`config.mk`:
```
export PLATFORM = asap7
export DESIGN_NAME = ram_portb_ctrl_flat
export DESIGN_NICKNAME = d
export VERILOG_FILES = /design/src/rtl/ram_portb_ctrl_if.sv /design/src/rtl/ram_portb_ctrl.sv /design/src/flat_wrapper.sv
export SDC_FILE = /design/constraint.sdc
export NUM_CORES = 1
export LEC_CHECK = 0
export CORE_ASPECT_RATIO = 2
export CORE_MARGIN = 1.2
export CORE_UTILIZATION = 50
export CORNER = BC
export DETAILED_ROUTE_END_ITERATION = 7
export DONT_BUFFER_PORTS = 1
export PLACE_DENSITY = 0.68
export SLEW_MARGIN = 20
export SYNTH_ARGS = -nofsm -noshare
export SYNTH_HDL_FRONTEND = slang
export SYNTH_SLANG_ARGS = --single-unit
```
`constraint.sdc`:
```
# times in ps, capacitances in fF
create_clock -name clk -period 340 [get_ports clk]
set_input_delay 34 -clock clk [delete_from_list [all_inputs] [get_ports clk]]
set_output_delay 34 -clock clk [all_outputs]
set_load 10 [all_outputs]
```
`src/rtl/ram_portb_ctrl_if.sv`:
```
// Port B client + RAM-side bundle for ram_portb_ctrl; slave = the controller, master = client/RAM side.
interface ram_portb_ctrl_if #(
    parameter int DEPTH = 4
);
    logic                   req_valid;
    logic                   req_ready;
    logic                   req_we;
    logic [9:0]             req_addr;
    logic [7:0]             req_wdata;

    logic                   rsp_valid;
    logic                   rsp_ready;
    logic                   rsp_we;
    logic [7:0]             rsp_rdata;
    logic                   rsp_err;

    logic [$clog2(DEPTH):0] fifo_level;

    logic                   ram_we_B;
    logic [9:0]             ram_addr_B;
    logic [7:0]             ram_din_B;
    logic [7:0]             ram_dout_B;
    logic                   ram_busy_B;

    modport slave (
        input  req_valid, req_we, req_addr, req_wdata, rsp_ready, ram_dout_B, ram_busy_B,
        output req_ready, rsp_valid, rsp_we, rsp_rdata, rsp_err, fifo_level,
               ram_we_B, ram_addr_B, ram_din_B
    );

    modport master (
        output req_valid, req_we, req_addr, req_wdata, rsp_ready, ram_dout_B, ram_busy_B,
        input  req_ready, rsp_valid, rsp_we, rsp_rdata, rsp_err, fifo_level,
               ram_we_B, ram_addr_B, ram_din_B
    );
endinterface

```
`src/rtl/ram_portb_ctrl.sv`:
```
// Queues Port B requests, issues one at a time (4 cycles uncontended, +2 per busy_B retry), req_ready = !full.
// Define RAM_PORTB_RETRY_LIMIT_EN to bound retries at MAX_RETRY and answer with rsp_err instead.
module ram_portb_ctrl #(
    parameter int DEPTH     = 4,
    parameter int MAX_RETRY = 15
) (
    input  logic            clk,
    input  logic            rst,
    ram_portb_ctrl_if.slave bus
);
    localparam int          AW       = $clog2(DEPTH);
    localparam logic [AW:0] FULL_LVL = (AW+1)'(DEPTH);
    localparam logic [AW:0] PTR_ONE  = (AW+1)'(1);

    localparam logic [1:0] S_IDLE  = 2'd0;
    localparam logic [1:0] S_ISSUE = 2'd1;
    localparam logic [1:0] S_CHECK = 2'd2;
    localparam logic [1:0] S_RESP  = 2'd3;

    if (DEPTH < 2 || (DEPTH & (DEPTH - 1)) != 0 || MAX_RETRY < 1 || MAX_RETRY > 255) begin : g_bad_params
        $error("ram_portb_ctrl: DEPTH must be a power of 2 >= 2, MAX_RETRY in 1..255");
    end

    logic [18:0] fifo_q [DEPTH];
    logic [AW:0] wr_ptr_q, rd_ptr_q;
    logic [AW:0] level;
    logic        push, pop, empty, full;
    logic [18:0] head;

    logic [1:0]  state_q, state_d;
    logic        op_we_q, op_we_d;
    logic [9:0]  op_addr_q, op_addr_d;
    logic [7:0]  op_wdata_q, op_wdata_d;
    logic [7:0]  rdata_q, rdata_d;
`ifdef RAM_PORTB_RETRY_LIMIT_EN
    localparam logic [7:0] RETRY_LAST = 8'(MAX_RETRY - 1);
    logic [7:0]  retry_q, retry_d;
    logic        err_q, err_d;
`endif

    assign level = wr_ptr_q - rd_ptr_q;
    assign empty = (level == '0);
    assign full  = (level == FULL_LVL);
    assign push  = bus.req_valid && !full;
    assign pop   = (state_q == S_IDLE) && !empty;
    assign head  = fifo_q[rd_ptr_q[AW-1:0]];

    always_ff @(posedge clk) begin
        if (push) begin
            fifo_q[wr_ptr_q[AW-1:0]] <= {bus.req_we, bus.req_addr, bus.req_wdata};
        end
    end

    always_ff @(posedge clk) begin
        if (rst) begin
            wr_ptr_q <= '0;
            rd_ptr_q <= '0;
        end else begin
            if (push) wr_ptr_q <= wr_ptr_q + PTR_ONE;
            if (pop)  rd_ptr_q <= rd_ptr_q + PTR_ONE;
        end
    end

    always_comb begin
        state_d    = state_q;
        op_we_d    = op_we_q;
        op_addr_d  = op_addr_q;
        op_wdata_d = op_wdata_q;
        rdata_d    = rdata_q;
`ifdef RAM_PORTB_RETRY_LIMIT_EN
        retry_d    = retry_q;
        err_d      = err_q;
`endif
        case (state_q)
            S_IDLE: begin
                if (!empty) begin
                    {op_we_d, op_addr_d, op_wdata_d} = head;
                    rdata_d = 8'h00;
`ifdef RAM_PORTB_RETRY_LIMIT_EN
                    retry_d = 8'h00;
                    err_d   = 1'b0;
`endif
                    state_d = S_ISSUE;
                end
            end
            S_ISSUE: state_d = S_CHECK;
            S_CHECK: begin
                // busy_B reports on the access made during the preceding ISSUE cycle
                if (!bus.ram_busy_B) begin
                    rdata_d = op_we_q ? 8'h00 : bus.ram_dout_B;
                    state_d = S_RESP;
`ifdef RAM_PORTB_RETRY_LIMIT_EN
                end else if (retry_q == RETRY_LAST) begin
                    err_d   = 1'b1;
                    rdata_d = 8'h00;
                    state_d = S_RESP;
                end else begin
                    retry_d = retry_q + 8'd1;
                    state_d = S_ISSUE;
`else
                end else begin
                    state_d = S_ISSUE;
`endif
                end
            end
            S_RESP: begin
                if (bus.rsp_ready) state_d = S_IDLE;
            end
            default: state_d = S_IDLE;
        endcase
    end

    always_ff @(posedge clk) begin
        if (rst) begin
            state_q    <= S_IDLE;
            op_we_q    <= 1'b0;
            op_addr_q  <= 10'h000;
            op_wdata_q <= 8'h00;
            rdata_q    <= 8'h00;
`ifdef RAM_PORTB_RETRY_LIMIT_EN
            retry_q    <= 8'h00;
            err_q      <= 1'b0;
`endif
        end else begin
            state_q    <= state_d;
            op_we_q    <= op_we_d;
            op_addr_q  <= op_addr_d;
            op_wdata_q <= op_wdata_d;
            rdata_q    <= rdata_d;
`ifdef RAM_PORTB_RETRY_LIMIT_EN
            retry_q    <= retry_d;
            err_q      <= err_d;
`endif
        end
    end

    assign bus.req_ready  = !full;
    assign bus.fifo_level = level;
    assign bus.rsp_valid  = (state_q == S_RESP);
    assign bus.rsp_we     = op_we_q;
    assign bus.rsp_rdata  = rdata_q;
`ifdef RAM_PORTB_RETRY_LIMIT_EN
    assign bus.rsp_err    = err_q;
`else
    assign bus.rsp_err    = 1'b0;
`endif
    // Address/data stay on the last op so CHECK re-reads the same location harmlessly
    assign bus.ram_we_B   = (state_q == S_ISSUE) && op_we_q;
    assign bus.ram_addr_B = op_addr_q;
    assign bus.ram_din_B  = op_wdata_q;
endmodule

```
`src/flat_wrapper.sv`:
```
// flat-port wrapper written by rule: the top's interface ports become plain ports
module ram_portb_ctrl_flat 
#(
    parameter int DEPTH     = 4,
    parameter int MAX_RETRY = 15
)
  (clk, rst, bus_req_valid, bus_req_we, bus_req_addr, bus_req_wdata, bus_rsp_ready, bus_ram_dout_B, bus_ram_busy_B, bus_req_ready, bus_rsp_valid, bus_rsp_we, bus_rsp_rdata, bus_rsp_err, bus_fifo_level, bus_ram_we_B, bus_ram_addr_B, bus_ram_din_B);
  ram_portb_ctrl_if #(.DEPTH(DEPTH)) bus_i ();
  input  logic clk;
  input  logic rst;
  input wire logic [$bits(bus_i.req_valid)-1:0] bus_req_valid;
  input wire logic [$bits(bus_i.req_we)-1:0] bus_req_we;
  input wire logic [$bits(bus_i.req_addr)-1:0] bus_req_addr;
  input wire logic [$bits(bus_i.req_wdata)-1:0] bus_req_wdata;
  input wire logic [$bits(bus_i.rsp_ready)-1:0] bus_rsp_ready;
  input wire logic [$bits(bus_i.ram_dout_B)-1:0] bus_ram_dout_B;
  input wire logic [$bits(bus_i.ram_busy_B)-1:0] bus_ram_busy_B;
  output wire logic [$bits(bus_i.req_ready)-1:0] bus_req_ready;
  output wire logic [$bits(bus_i.rsp_valid)-1:0] bus_rsp_valid;
  output wire logic [$bits(bus_i.rsp_we)-1:0] bus_rsp_we;
  output wire logic [$bits(bus_i.rsp_rdata)-1:0] bus_rsp_rdata;
  output wire logic [$bits(bus_i.rsp_err)-1:0] bus_rsp_err;
  output wire logic [$bits(bus_i.fifo_level)-1:0] bus_fifo_level;
  output wire logic [$bits(bus_i.ram_we_B)-1:0] bus_ram_we_B;
  output wire logic [$bits(bus_i.ram_addr_B)-1:0] bus_ram_addr_B;
  output wire logic [$bits(bus_i.ram_din_B)-1:0] bus_ram_din_B;
  assign bus_i.req_valid = bus_req_valid;
  assign bus_i.req_we = bus_req_we;
  assign bus_i.req_addr = bus_req_addr;
  assign bus_i.req_wdata = bus_req_wdata;
  assign bus_i.rsp_ready = bus_rsp_ready;
  assign bus_i.ram_dout_B = bus_ram_dout_B;
  assign bus_i.ram_busy_B = bus_ram_busy_B;
  assign bus_req_ready = bus_i.req_ready;
  assign bus_rsp_valid = bus_i.rsp_valid;
  assign bus_rsp_we = bus_i.rsp_we;
  assign bus_rsp_rdata = bus_i.rsp_rdata;
  assign bus_rsp_err = bus_i.rsp_err;
  assign bus_fifo_level = bus_i.fifo_level;
  assign bus_ram_we_B = bus_i.ram_we_B;
  assign bus_ram_addr_B = bus_i.ram_addr_B;
  assign bus_ram_din_B = bus_i.ram_din_B;
  ram_portb_ctrl #(.DEPTH(DEPTH), .MAX_RETRY(MAX_RETRY)) u_core (.clk(clk), .rst(rst), .bus(bus_i));
endmodule
```
After elaboration in Yosys (flattened, before gate mapping)
Memory sizes are Yosys's and may differ from the RTL's. A register that Yosys moved wholly into a read port is not among the register bits.
Cells that the tools add are included.
{ "word_totals": {"out_inout_bits": 34, "mem_count": 1, "inputBits": 32, "mem_bits_rw": 76, "word_cells": 37, "ff_bits": 16} }
{ "classes": {"n_addsub": 3, "eq_ne": 7, "n_bitwise": 1, "n_mux": 10, "n_reduce_logical": 11} }
{ "mem_list": {"columns": ["name", "depth", "word_bits", "read_ports", "rd_clocked_by_memory_dff", "write_ports", "line_no", "source"], "rows": [
  ["u_core.fifo_q", 4, 19, 1, 1, 1, "ram_portb_ctrl.sv:24", "logic [18:0] fifo_q [DEPTH];"]
]} }
{ "ops": {"columns": ["operator", "n"], "rows": [
  ["$mux W8", 3],
  ["$pmux W8 S2", 1],
  ["$pmux W2 S4", 1],
  ["$add A3 B1 Y3 const B", 2],
  ["$mux W2", 3],
  ["$ne A2 B2 Y1 const B", 3],
  ["$eq A2 B2 Y1 const B", 2],
  ["$reduce_and A2 Y1", 2],
  ["$eq A3 B3 Y1 const B", 1],
  ["$logic_and A1 B1 Y1", 3],
  ["$logic_not A3 Y1", 1],
  ["$reduce_and A3 Y1", 1],
  ["$sub A3 B3 Y3", 1],
  ["$eq A2 B1 Y1 const B", 1],
  ["$logic_not A1 Y1", 2],
  ["$logic_not A2 Y1", 1],
  ["$mux W1", 2],
  ["$reduce_bool A2 Y1", 1],
  ["$not A1 Y1", 1]
]} }

Depth between registers and ports, before layout
Gate-level depths: netlist of run 1.
{ "depth": {"word_depth": 6, "depth_mapped": 12, "depth_no_buf": 8} }

Least setup slack after synthesis of run 1
No wires, ideal clock.
{ "synth_timing": {"path_kind": "register to register", "startpoint": "reg u_core.rd_ptr_q[0]", "endpoint": "mem u_core.fifo_q[1][7]", "required_ps": 324.9, "stages_incl_launch_ff": 13, "t_arrival_ps": 256.6, "n_path_buf": 4, "period_less_slack_ps": 271.7, "slack_ps": 68.3, "path_cell_list": "DFFHQNx1 > INVx1 > BUFx2 > NAND2x1 > FAx1 > XNOR2x1 > XNOR2x1 > BUFx6f > AO21x1 > BUFx6f > BUFx12f > NAND2x1 > OA21x2"} }
{ "synth_via": {"elab_chain_cells": 6} }
{ "synth_lines": {"columns": ["item", "line_no", "source"], "rows": [
  ["start, declared", "ram_portb_ctrl.sv:25", "logic [AW:0] wr_ptr_q, rd_ptr_q;"],
  ["start signal, assigned", "ram_portb_ctrl.sv:60", "if (pop) rd_ptr_q <= rd_ptr_q + PTR_ONE;"],
  ["$sub A3 B3 Y3", "ram_portb_ctrl.sv:41", "assign level = wr_ptr_q - rd_ptr_q;"],
  ["via bus_fifo_level[2]", "flat_wrapper.sv:23", "output wire logic [$bits(bus_i.fifo_level)-1:0] bus_fifo_level;"],
  ["$eq A3 B3 Y1", "ram_portb_ctrl.sv:43", "assign full = (level == FULL_LVL);"],
  ["$logic_not A1 Y1", "ram_portb_ctrl.sv:44", "assign push = bus.req_valid && !full;"],
  ["$logic_and A1 B1 Y1", "ram_portb_ctrl.sv:44", null],
  ["$mux W1", "ram_portb_ctrl.sv:49", "if (push) begin"],
  ["$mux W1 (not written as such)", "ram_portb_ctrl.sv:50", "fifo_q[wr_ptr_q[AW-1:0]] <= {bus.req_we, bus.req_addr, bus.req_wdata};"],
  ["end, declared", "ram_portb_ctrl.sv:24", null]
]} }
The timed path passes the listed nets, and every way through them passes these cells.

Final worst setup path of run 1
{ "layout_timing": {"startpoint": "reg u_core.wr_ptr_q[0]", "endpoint": "out bus_req_ready"} }
{ "layout_via": {"elab_chain_cells": 3} }
{ "layout_lines": {"columns": ["item", "line_no", "source"], "rows": [
  ["start, declared", "ram_portb_ctrl.sv:25", null],
  ["start signal, assigned", "ram_portb_ctrl.sv:59", "if (push) wr_ptr_q <= wr_ptr_q + PTR_ONE;"],
  ["$sub A3 B3 Y3", "ram_portb_ctrl.sv:41", null],
  ["$eq A3 B3 Y1", "ram_portb_ctrl.sv:43", null],
  ["$logic_not A1 Y1", "ram_portb_ctrl.sv:137", "assign bus.req_ready = !full;"],
  ["end, declared", "flat_wrapper.sv:18", "output wire logic [$bits(bus_i.req_ready)-1:0] bus_req_ready;"]
]} }
Every way passes these cells.

==> results of run 1 <==
## cells in the mapped netlist
| master | count |
|---|---|
| NAND2x1 | 119 |
| DFFHQNx1 | 111 |
| INVx1 | 75 |
| OA21x2 | 57 |
| OA211x2 | 39 |
| AO21x1 | 33 |
| AND3x1 | 31 |
| NOR2x1 | 29 |
| OR3x1 | 25 |
| BUFx2 | 22 |
| BUFx3 | 8 |
| AND2x2 | 4 |
| AOI21x1 | 4 |
| BUFx6f | 4 |
| XNOR2x1 | 4 |
| BUFx12f | 3 |
| OAI21x1 | 3 |
| OR2x2 | 3 |
| BUFx4f | 2 |
| AND4x1 | 1 |
| AOI211x1 | 1 |
| FAx1 | 1 |
| OA31x2 | 1 |
| TIELOx1 | 1 |
| XNOR2x2 | 1 |
## worst max-delay path, stage by stage, from the launching register on
cell      delay, ps
DFFHQNx1         60
NAND2x1          23
FAx1             57
AND2x2           34
NAND2x1          13
BUFx6f           19
## cell type report
type,count,area (um^2),area share [%]
clock buffers,13,2.06,2.48
tie cells,1,0.0437,0.0527
inverters,75,3.28,3.95
multi-input cells,356,34.1,41.1
well taps,126,3.67,4.43
clock inverters,3,0.321,0.386
repair buffers,91,7.17,8.64
flip-flops and latches,111,32.4,39.0
## power by group through the flow
stage | clock network (mW) | registers [mW] | logic, mW
2_1_floorplan | 0 | 1.07 | 1.20
3_3_place_gp | 0 | 1.08 | 1.24
3_5_place_dp | 0 | 1.08 | 1.25
4_1_cts | 0.346 | 1.06 | 1.33
5_1_grt | 0.358 | 1.07 | 1.39
6_report | 0.341 | 1.06 | 1.33
## registers in the layout, summed over array words and instances, names as in the netlist
register and flops:
u_core.fifo_q 76, u_core.bus.ram_addr_B 10, u_core.bus.ram_din_B 8, u_core.rd_ptr_q 3, u_core.bus.rsp_we 1, u_core.wr_ptr_q 3
u_core.bus.rsp_rdata 8, u_core.state_q 2
## routing by layer
metal | GRT usage (%) | part of all wire (%) | vias to the layer above
M2 | 15.9 | 40 | 2548
M4 | 1.79 | 7.1 | 36
M3 | 15.3 | 50 | 226
M1 | - | - | 1988
M5 | 2.52 | 3.3 | 0
M7 | 0 | 0 | -
M6 | 0 | 0 | 0
## worst max-delay path by stage
stage / endpoint / slack [ps] / cells after the start
2_1_floorplan: u_core.fifo_q[1][7] / 68 / 12
3_3_place_gp: u_core.wr_ptr_q[2] / 79 / 7
3_5_place_dp: u_core.wr_ptr_q[2] / 71 / 7
4_1_cts: bus_req_ready / 48 / 5
5_1_grt: bus_req_ready / 40 / 5
6_report: bus_req_ready / 48 / 5
## placed cells by master (no fill, tap or decap), drive strengths merged
master and instances:
AO21 33, DFFHQN 111, BUF 104, AND4 1, NOR2 29, OA211 39
XNOR2 5, OR2 3, AOI21 4, AND3 31, FA 1, OR3 25
INV 78, NAND2 119, OA31 1, OA21 57, AOI211 1, AND2 4
OAI21 3, TIELO 1
## cells by family after synthesis
kind of cell	count (synthesis)	share of synthesized area, %
simple gates	212	25.2
other cells	1	0.0594
buf+inv	114	9.75
flops	111	43.9
compound gates	138	19.6
fa+ha+maj	1	0.277
xor+xnor	5	1.17
## metrics by stage
stage | setup WS, ps | hold WS (ps) | cell area [um^2] | utilization (%)
floorplan | 68.3 | 37.6 | 73.7 | -
detailed placement | 71.2 | 30.4 | 75.0 | 51.6
CTS | 47.5 | 0.180 | 82.6 | 56.9
global placement | 78.8 | 30.3 | 75.0 | 51.6
global route | 40.4 | 0.0310 | 83.0 | 57.2
finish | 48.1 | 2.47 | 83.0 | 57.2
==> summary.md, run 1 <==
| Metric | Value |
|---|---|
| Power after layout | `2.73 mW` |
| R2r startpoint | `u_core.wr_ptr_q[0]` |
| Share of cells above drive strength 1 | `32.8%` |
| Gr usage total | `7.30%` |
| Average wire per standard cell | `1.62 um` |
| Most area-hungry cell type in the Yosys netlist | `DFFHQNx1` |
| CTS Sinks | `111` |
| Die height | `19.6 um` |
| Fill cell count | `776` |
| Worst Setup SP | `u_core.wr_ptr_q[0]` |
| Crit path time final | `292 ps` |
| TritonCTS Buffers | `9` |
| Routed M3 length | `629 um` |
| P_leak | `50.1 nW` |
| Ranking of synthesized cells by area | `DFFHQNx1 (44%), NAND2x1 (14%), OA21x2 (7.9%)` |
| Pin count of the biggest net entering global routing | `79` |
| I/O Buffers | `0` |
| Routability congestion estimate from global placement | `0.559` |
| Worst-path clk slew | `26 ps` |
| Worst Tran Pin Value | `161 ps` |
| Switching Fraction | `38.0%` |
| Slew margin rel. | `49.6%` |
| Area Overhead vs Synth | `12.7%` |
| Status | `finished, final reports clean` |
| Initial Util | `50.8%` |
| Hold path start | `bus_ram_dout_B[2]` |
| Total negative slack | `0 ps` |
| Clk root buf | `BUFx4` |
| Min-Delay Path Class | `primary input to flop` |
| Clk pwr share | `12.5%` |
| RR Endpoint | `u_core.fifo_q[1][14]` |
| Vias after detailed routing | `4798` |
| DRT Wirelength | `1260 um` |
| Int Pwr | `1.69 mW` |
| Rows | `63` |
| Non-filler cells in the finished layout | `776` |
| Worst R2R Path Depth | `7` |
| Count of final hold-check violations | `0` |
| Worst Path Arrival | `258 ps` |
| Worst Hold Depth | `3` |
| Mapped Area | `73.7 um^2` |
| Fmax achieved | `3.43 GHz` |
| # IOs | `66` |
| Seq pwr share | `38.8%` |
| Clk Latency, worst-skew pair | `51 ps` |
| Hold buffers post-CTS | `72` |
| Netlist cell types | `25` |
| Req. time, crit path | `306 ps` |
| M4 wire len | `90 um` |
| Syn_nets | `615` |
| Placed cells | `682` |
| M2 WL | `498 um` |
| Die X | `11.0 um` |
| Area share of the leading cell type in the synthesized netlist | `43.9%` |
| Reg2reg setup slack | `62 ps` |
| Routed Antenna Nets | `0` |
| P_sw | `1.04 mW` |
| Number of setup violations in the final report | `0` |
| Register area share after synthesis | `43.9%` |
| CP max FO | `8` |
| # DRC | `0` |
| Setup Buffers After CTS | `0` |
| Hold Path Sink | `u_core.bus.rsp_rdata[2]` |
| P per Cell Area | `32800 nW/um^2` |
| Die ar. | `215 um^2` |
| Mapped Cells | `582` |
| WS Path Type | `flop to output port` |
| Critical path launch point type | `flop` |
| Skew final | `4.46 ps` |
| Vias in the first global route | `4606` |
| CTS resizes | `0` |
| Worst setup EP type | `output port` |
| CTS tree | `built` |
| First DRT Iteration DRCs | `84` |
| Global route overflow | `0` |
| Unrepaired setup endpoints after global routing | `no` |
| Synthesis-stage register bit count | `111` |
| H-tree depth | `3` |
| CTS Buffer Depth | `2` |
| Vias per cell | `6.18` |
| Ys Warns | `1` |
| Max-cap viol count | `0` |
| First-pass GRT wire length | `2090 um` |
| Max-slew violation count | `0` |
| Layout Nets | `678` |
| Detailed-placement wirelength estimate | `803 um` |
| # diodes | `0` |
| Synth Area per Inst | `0.127 um^2` |
| Pre-antenna DRT Iters | `4` |
| Final Cycle Share | `85.9%` |
| VDD IR max | `9.25 mV` |
| Combinational power share | `48.6%` |
| Core area | `145 um^2` |
Note: power is estimated with default switching activity, not from simulation.
==> run 2, diff against run 1 <==
Settings changed: ABC_AREA set to 1.
==> run 2 against run 1 <==
- sequential share of layout area fell by 4.2 points
- register-to-register slack got worse by 51 ps
- non-clock buffer count is 47 lower
- critical path depth grew 3
- setup slack worse by 37 ps
- count of clock-buffer cells in the layout unchanged
- maximum frequency is 11% lower
- highest routed layer unchanged
- sequential cell count stayed put
- via count rose by 9.3%
==> summary.md, run 2 <==
| Metric | Value |
|---|---|
| Seq pwr share | `34.4%` |
| CP max FO | `60` |
| Post-synth top cells | `NAND2x1 (130), DFFHQNx1 (111), AO21x1 (80), INVx1 (79), NAND3x1 (76)` |
| Ranking of synthesized cells by area | `DFFHQNx1 (37%), NAND3x1 (14%), NAND2x1 (13%)` |
| P_leak | `55.3 nW` |
| Worst path slowest cell | `DFFHQNx1` |
| M4 wire len | `133 um` |
| First-pass GRT wire length | `2500 um` |
| Die X | `11.8 um` |
| Rows | `69` |
| Netlist cell types | `22` |
| CTS resizes | `0` |
| Skew final | `4.66 ps` |
| M2 WL | `572 um` |
| Core area | `174 um^2` |
| Slew margin rel. | `51.1%` |
| Initial Util | `50.8%` |
| Gr usage total | `7.75%` |
| CTS tree | `built` |
| Multi-input logic area | `46.8 um^2` |
| Fill cell count | `888` |
| Detailed-placement wirelength estimate | `1070 um` |
| Mapped Area | `88.4 um^2` |
| Int Pwr | `1.56 mW` |
| Setup Buffers After CTS | `0` |
| First DRT Iteration DRCs | `112` |
| Routed Antenna Nets | `0` |
| Worst Tran Pin Value | `157 ps` |
| VDD IR max | `10.1 mV` |
| Post-synth top flop | `DFFHQNx1` |
| Number of setup violations in the final report | `0` |
| Worst Path Arrival | `370 ps` |
| Min-Delay Path Class | `primary input to flop` |
| TritonCTS Buffers | `9` |
| CTS Sinks | `111` |
| Clk pwr share | `10.9%` |
| Ys Warns | `1` |
| Fmax achieved | `3.04 GHz` |
| Critical path launch point type | `flop` |
| Worst setup EP type | `flop` |
| P_sw | `1.25 mW` |
| Syn_nets | `719` |
| Share of cells above drive strength 1 | `14.2%` |
| Most frequent cells in the layout | `NAND2x1 (130), DFFHQNx1 (111), AO21x1 (80), INVx1 (79), NAND3x1 (76)` |
| Vias after detailed routing | `5243` |
| Switching Fraction | `44.5%` |
| Unrepaired setup endpoints after global routing | `no` |
| CP most frequent cell | `XOR2x2` |
| I/O Buffers | `0` |
| Most numerous cell in the Yosys netlist | `NAND2x1` |
| H-tree depth | `3` |
| Worst Path Buf+Inv | `2` |
| Routed M3 length | `808 um` |
| CP delay by family, top | `compound AO/OA/AOI/OAI gates` |
| Register area share after synthesis | `36.6%` |
| Die ar. | `250 um^2` |
| Combinational power share | `54.6%` |
| Total negative slack | `0 ps` |
| Area share of the leading cell type in the synthesized netlist | `36.6%` |
| Global route overflow | `0` |
| Pin count of the biggest net entering global routing | `61` |
| DRT Wirelength | `1540 um` |
| Die height | `21.2 um` |
| P per Cell Area | `30200 nW/um^2` |
| Average wire per standard cell | `1.89 um` |
| Synth Area per Inst | `0.129 um^2` |
| CTS Buffer Depth | `2` |
| Status | `finished, final reports clean` |
| Clk root buf | `BUFx4` |
| Layout Nets | `706` |
| Final Cycle Share | `96.7%` |
| # IOs | `66` |
| Vias per cell | `6.43` |
| Worst-path cell chain | `INVx1, FAx1, XOR2x2, XOR2x2, AOI21x1, BUFx24, AO21x1, NAND2x1` |
| Most area-hungry cell type in the Yosys netlist | `DFFHQNx1` |
| Worst-path clk slew | `24 ps` |
| Largest register FFs | `76` |
| Cell Area, Placed | `88.8 um^2` |
| Count of final hold-check violations | `0` |
| # diodes | `0` |
| Routability congestion estimate from global placement | `0.557` |
| Synth async-reset ratio | `0%` |
| Crit path time final | `329 ps` |
| Max-cap viol count | `0` |
| Pre-antenna DRT Iters | `3` |
| Vias in the first global route | `5047` |
| Crit-path max cell delay | `50 ps` |
| Req. time, crit path | `381 ps` |
| # DRC | `0` |
| Mapped Cells | `686` |
| WS Path Type | `flop to flop` |
| Clk Latency, worst-skew pair | `52 ps` |
| Max-slew violation count | `0` |
| Most common cell after layout, fill and taps aside | `NAND2x1` |
| Sequential Area | `32.4 um^2` |
| Final instance area | `92.9 um^2` |
| Synthesis-stage register bit count | `111` |
| Area Overhead vs Synth | `5.15%` |
run 2: cell types whose count changed in the layout (fill, tap and decap cells not counted), moves of 6 or more:
| cell | change |
|---|---|
| NAND3x1 | +76 |
| OA21x2 | -55 |
| BUFx2 | -48 |
| AO21x1 | +47 |
| OA211x2 | -39 |
| AOI21x1 | +32 |
| OAI21x1 | +27 |
| OR3x1 | -25 |
| AND3x1 | -22 |
| AND2x2 | +20 |
| AOI22x1 | +19 |
| NOR2x1 | -19 |
| NAND2x1 | +11 |
| XOR2x2 | +6 |
run 2: cell type report:
class                           instances  area share, %
Timing Repair Buffer                   44           4.57
Inverter                               79           3.72
Clock inverter                          3          0.267
Multi-Input combinational cell        427           50.3
Tap cell                              138           4.33
Tie cell                                1         0.0471
Clock buffer                           13           1.91
Sequential cell                       111           34.8
run 2: path summary, 6_finish.rpt:
check | cells after the start | slack (ps) | endpoint | from
hold / removal | 4 | 4 | u_core.bus.rsp_rdata[5] | bus_ram_dout_B[5]
setup / recovery | 8 | 11 | u_core.fifo_q[1][0] | u_core.wr_ptr_q[1]
setup reg to reg | 8 | 11 | u_core.fifo_q[1][0] | u_core.wr_ptr_q[1]
hold reg to reg | 2 | 42 | u_core.fifo_q[0][5] | u_core.fifo_q[0][5]
run 2: repair_timing:
item	in CTS	in global routing
endpoints found under the setup margin	0	0
endpoints found under the hold margin	89	1
hold buffers	28	1
run 2: stage by stage:
step	power, mW	cells	util (%)	setup slack [ps]	hold slack, ps
after floorplan	2.42	686	-	19.5	40.8
after global placement	2.49	771	51.0	39.0	30.2
after detailed placement	2.51	771	51.0	33.8	30.3
after CTS	2.82	815	53.3	31.9	0.159
after global routing	2.91	816	53.4	9.23	1.14
final	2.81	816	53.4	11.3	3.83
run 2: power by group through the flow:
stage          logic, mW  registers (mW)  clock network, mW
4_1_cts             1.54           0.968              0.309
5_1_grt             1.60           0.979              0.323
3_5_place_dp        1.52           0.992                  0
3_3_place_gp        1.50           0.988                  0
2_1_floorplan       1.44           0.977                  0
6_report            1.53           0.967              0.306
run 2: kinds of logic after synthesis:
| group | after synthesis | share of synthesized area [%] |
|---|---|---|
| and+or+nand+nor | 252 | 31.4 |
| AOI/OAI and AO/OA | 167 | 20.0 |
| buffers and inverters | 147 | 10.4 |
| DFF | 111 | 36.6 |
| xor gates and xnor gates | 7 | 1.27 |
| adders and majority gates | 1 | 0.231 |
| other | 1 | 0.0495 |
run 2: worst register-to-register path, stage delays in order (launching register included):
cell,delay [ps]
DFFHQNx1,50
INVx1,22
FAx1,33
XOR2x2,37
XOR2x2,27
AOI21x1,35
BUFx24,42
AO21x1,64
NAND2x1,8
run 2: metal layers:
metal | GRT usage (%) | part of all wire [%] | vias to the layer above
M7 | 0 | 0 | -
M6 | 0 | 0 | 0
M4 | 2.36 | 8.6 | 24
M3 | 16.7 | 52 | 225
M2 | 16.3 | 37 | 2839
M5 | 2.04 | 1.9 | 0
M1 | - | - | 2155
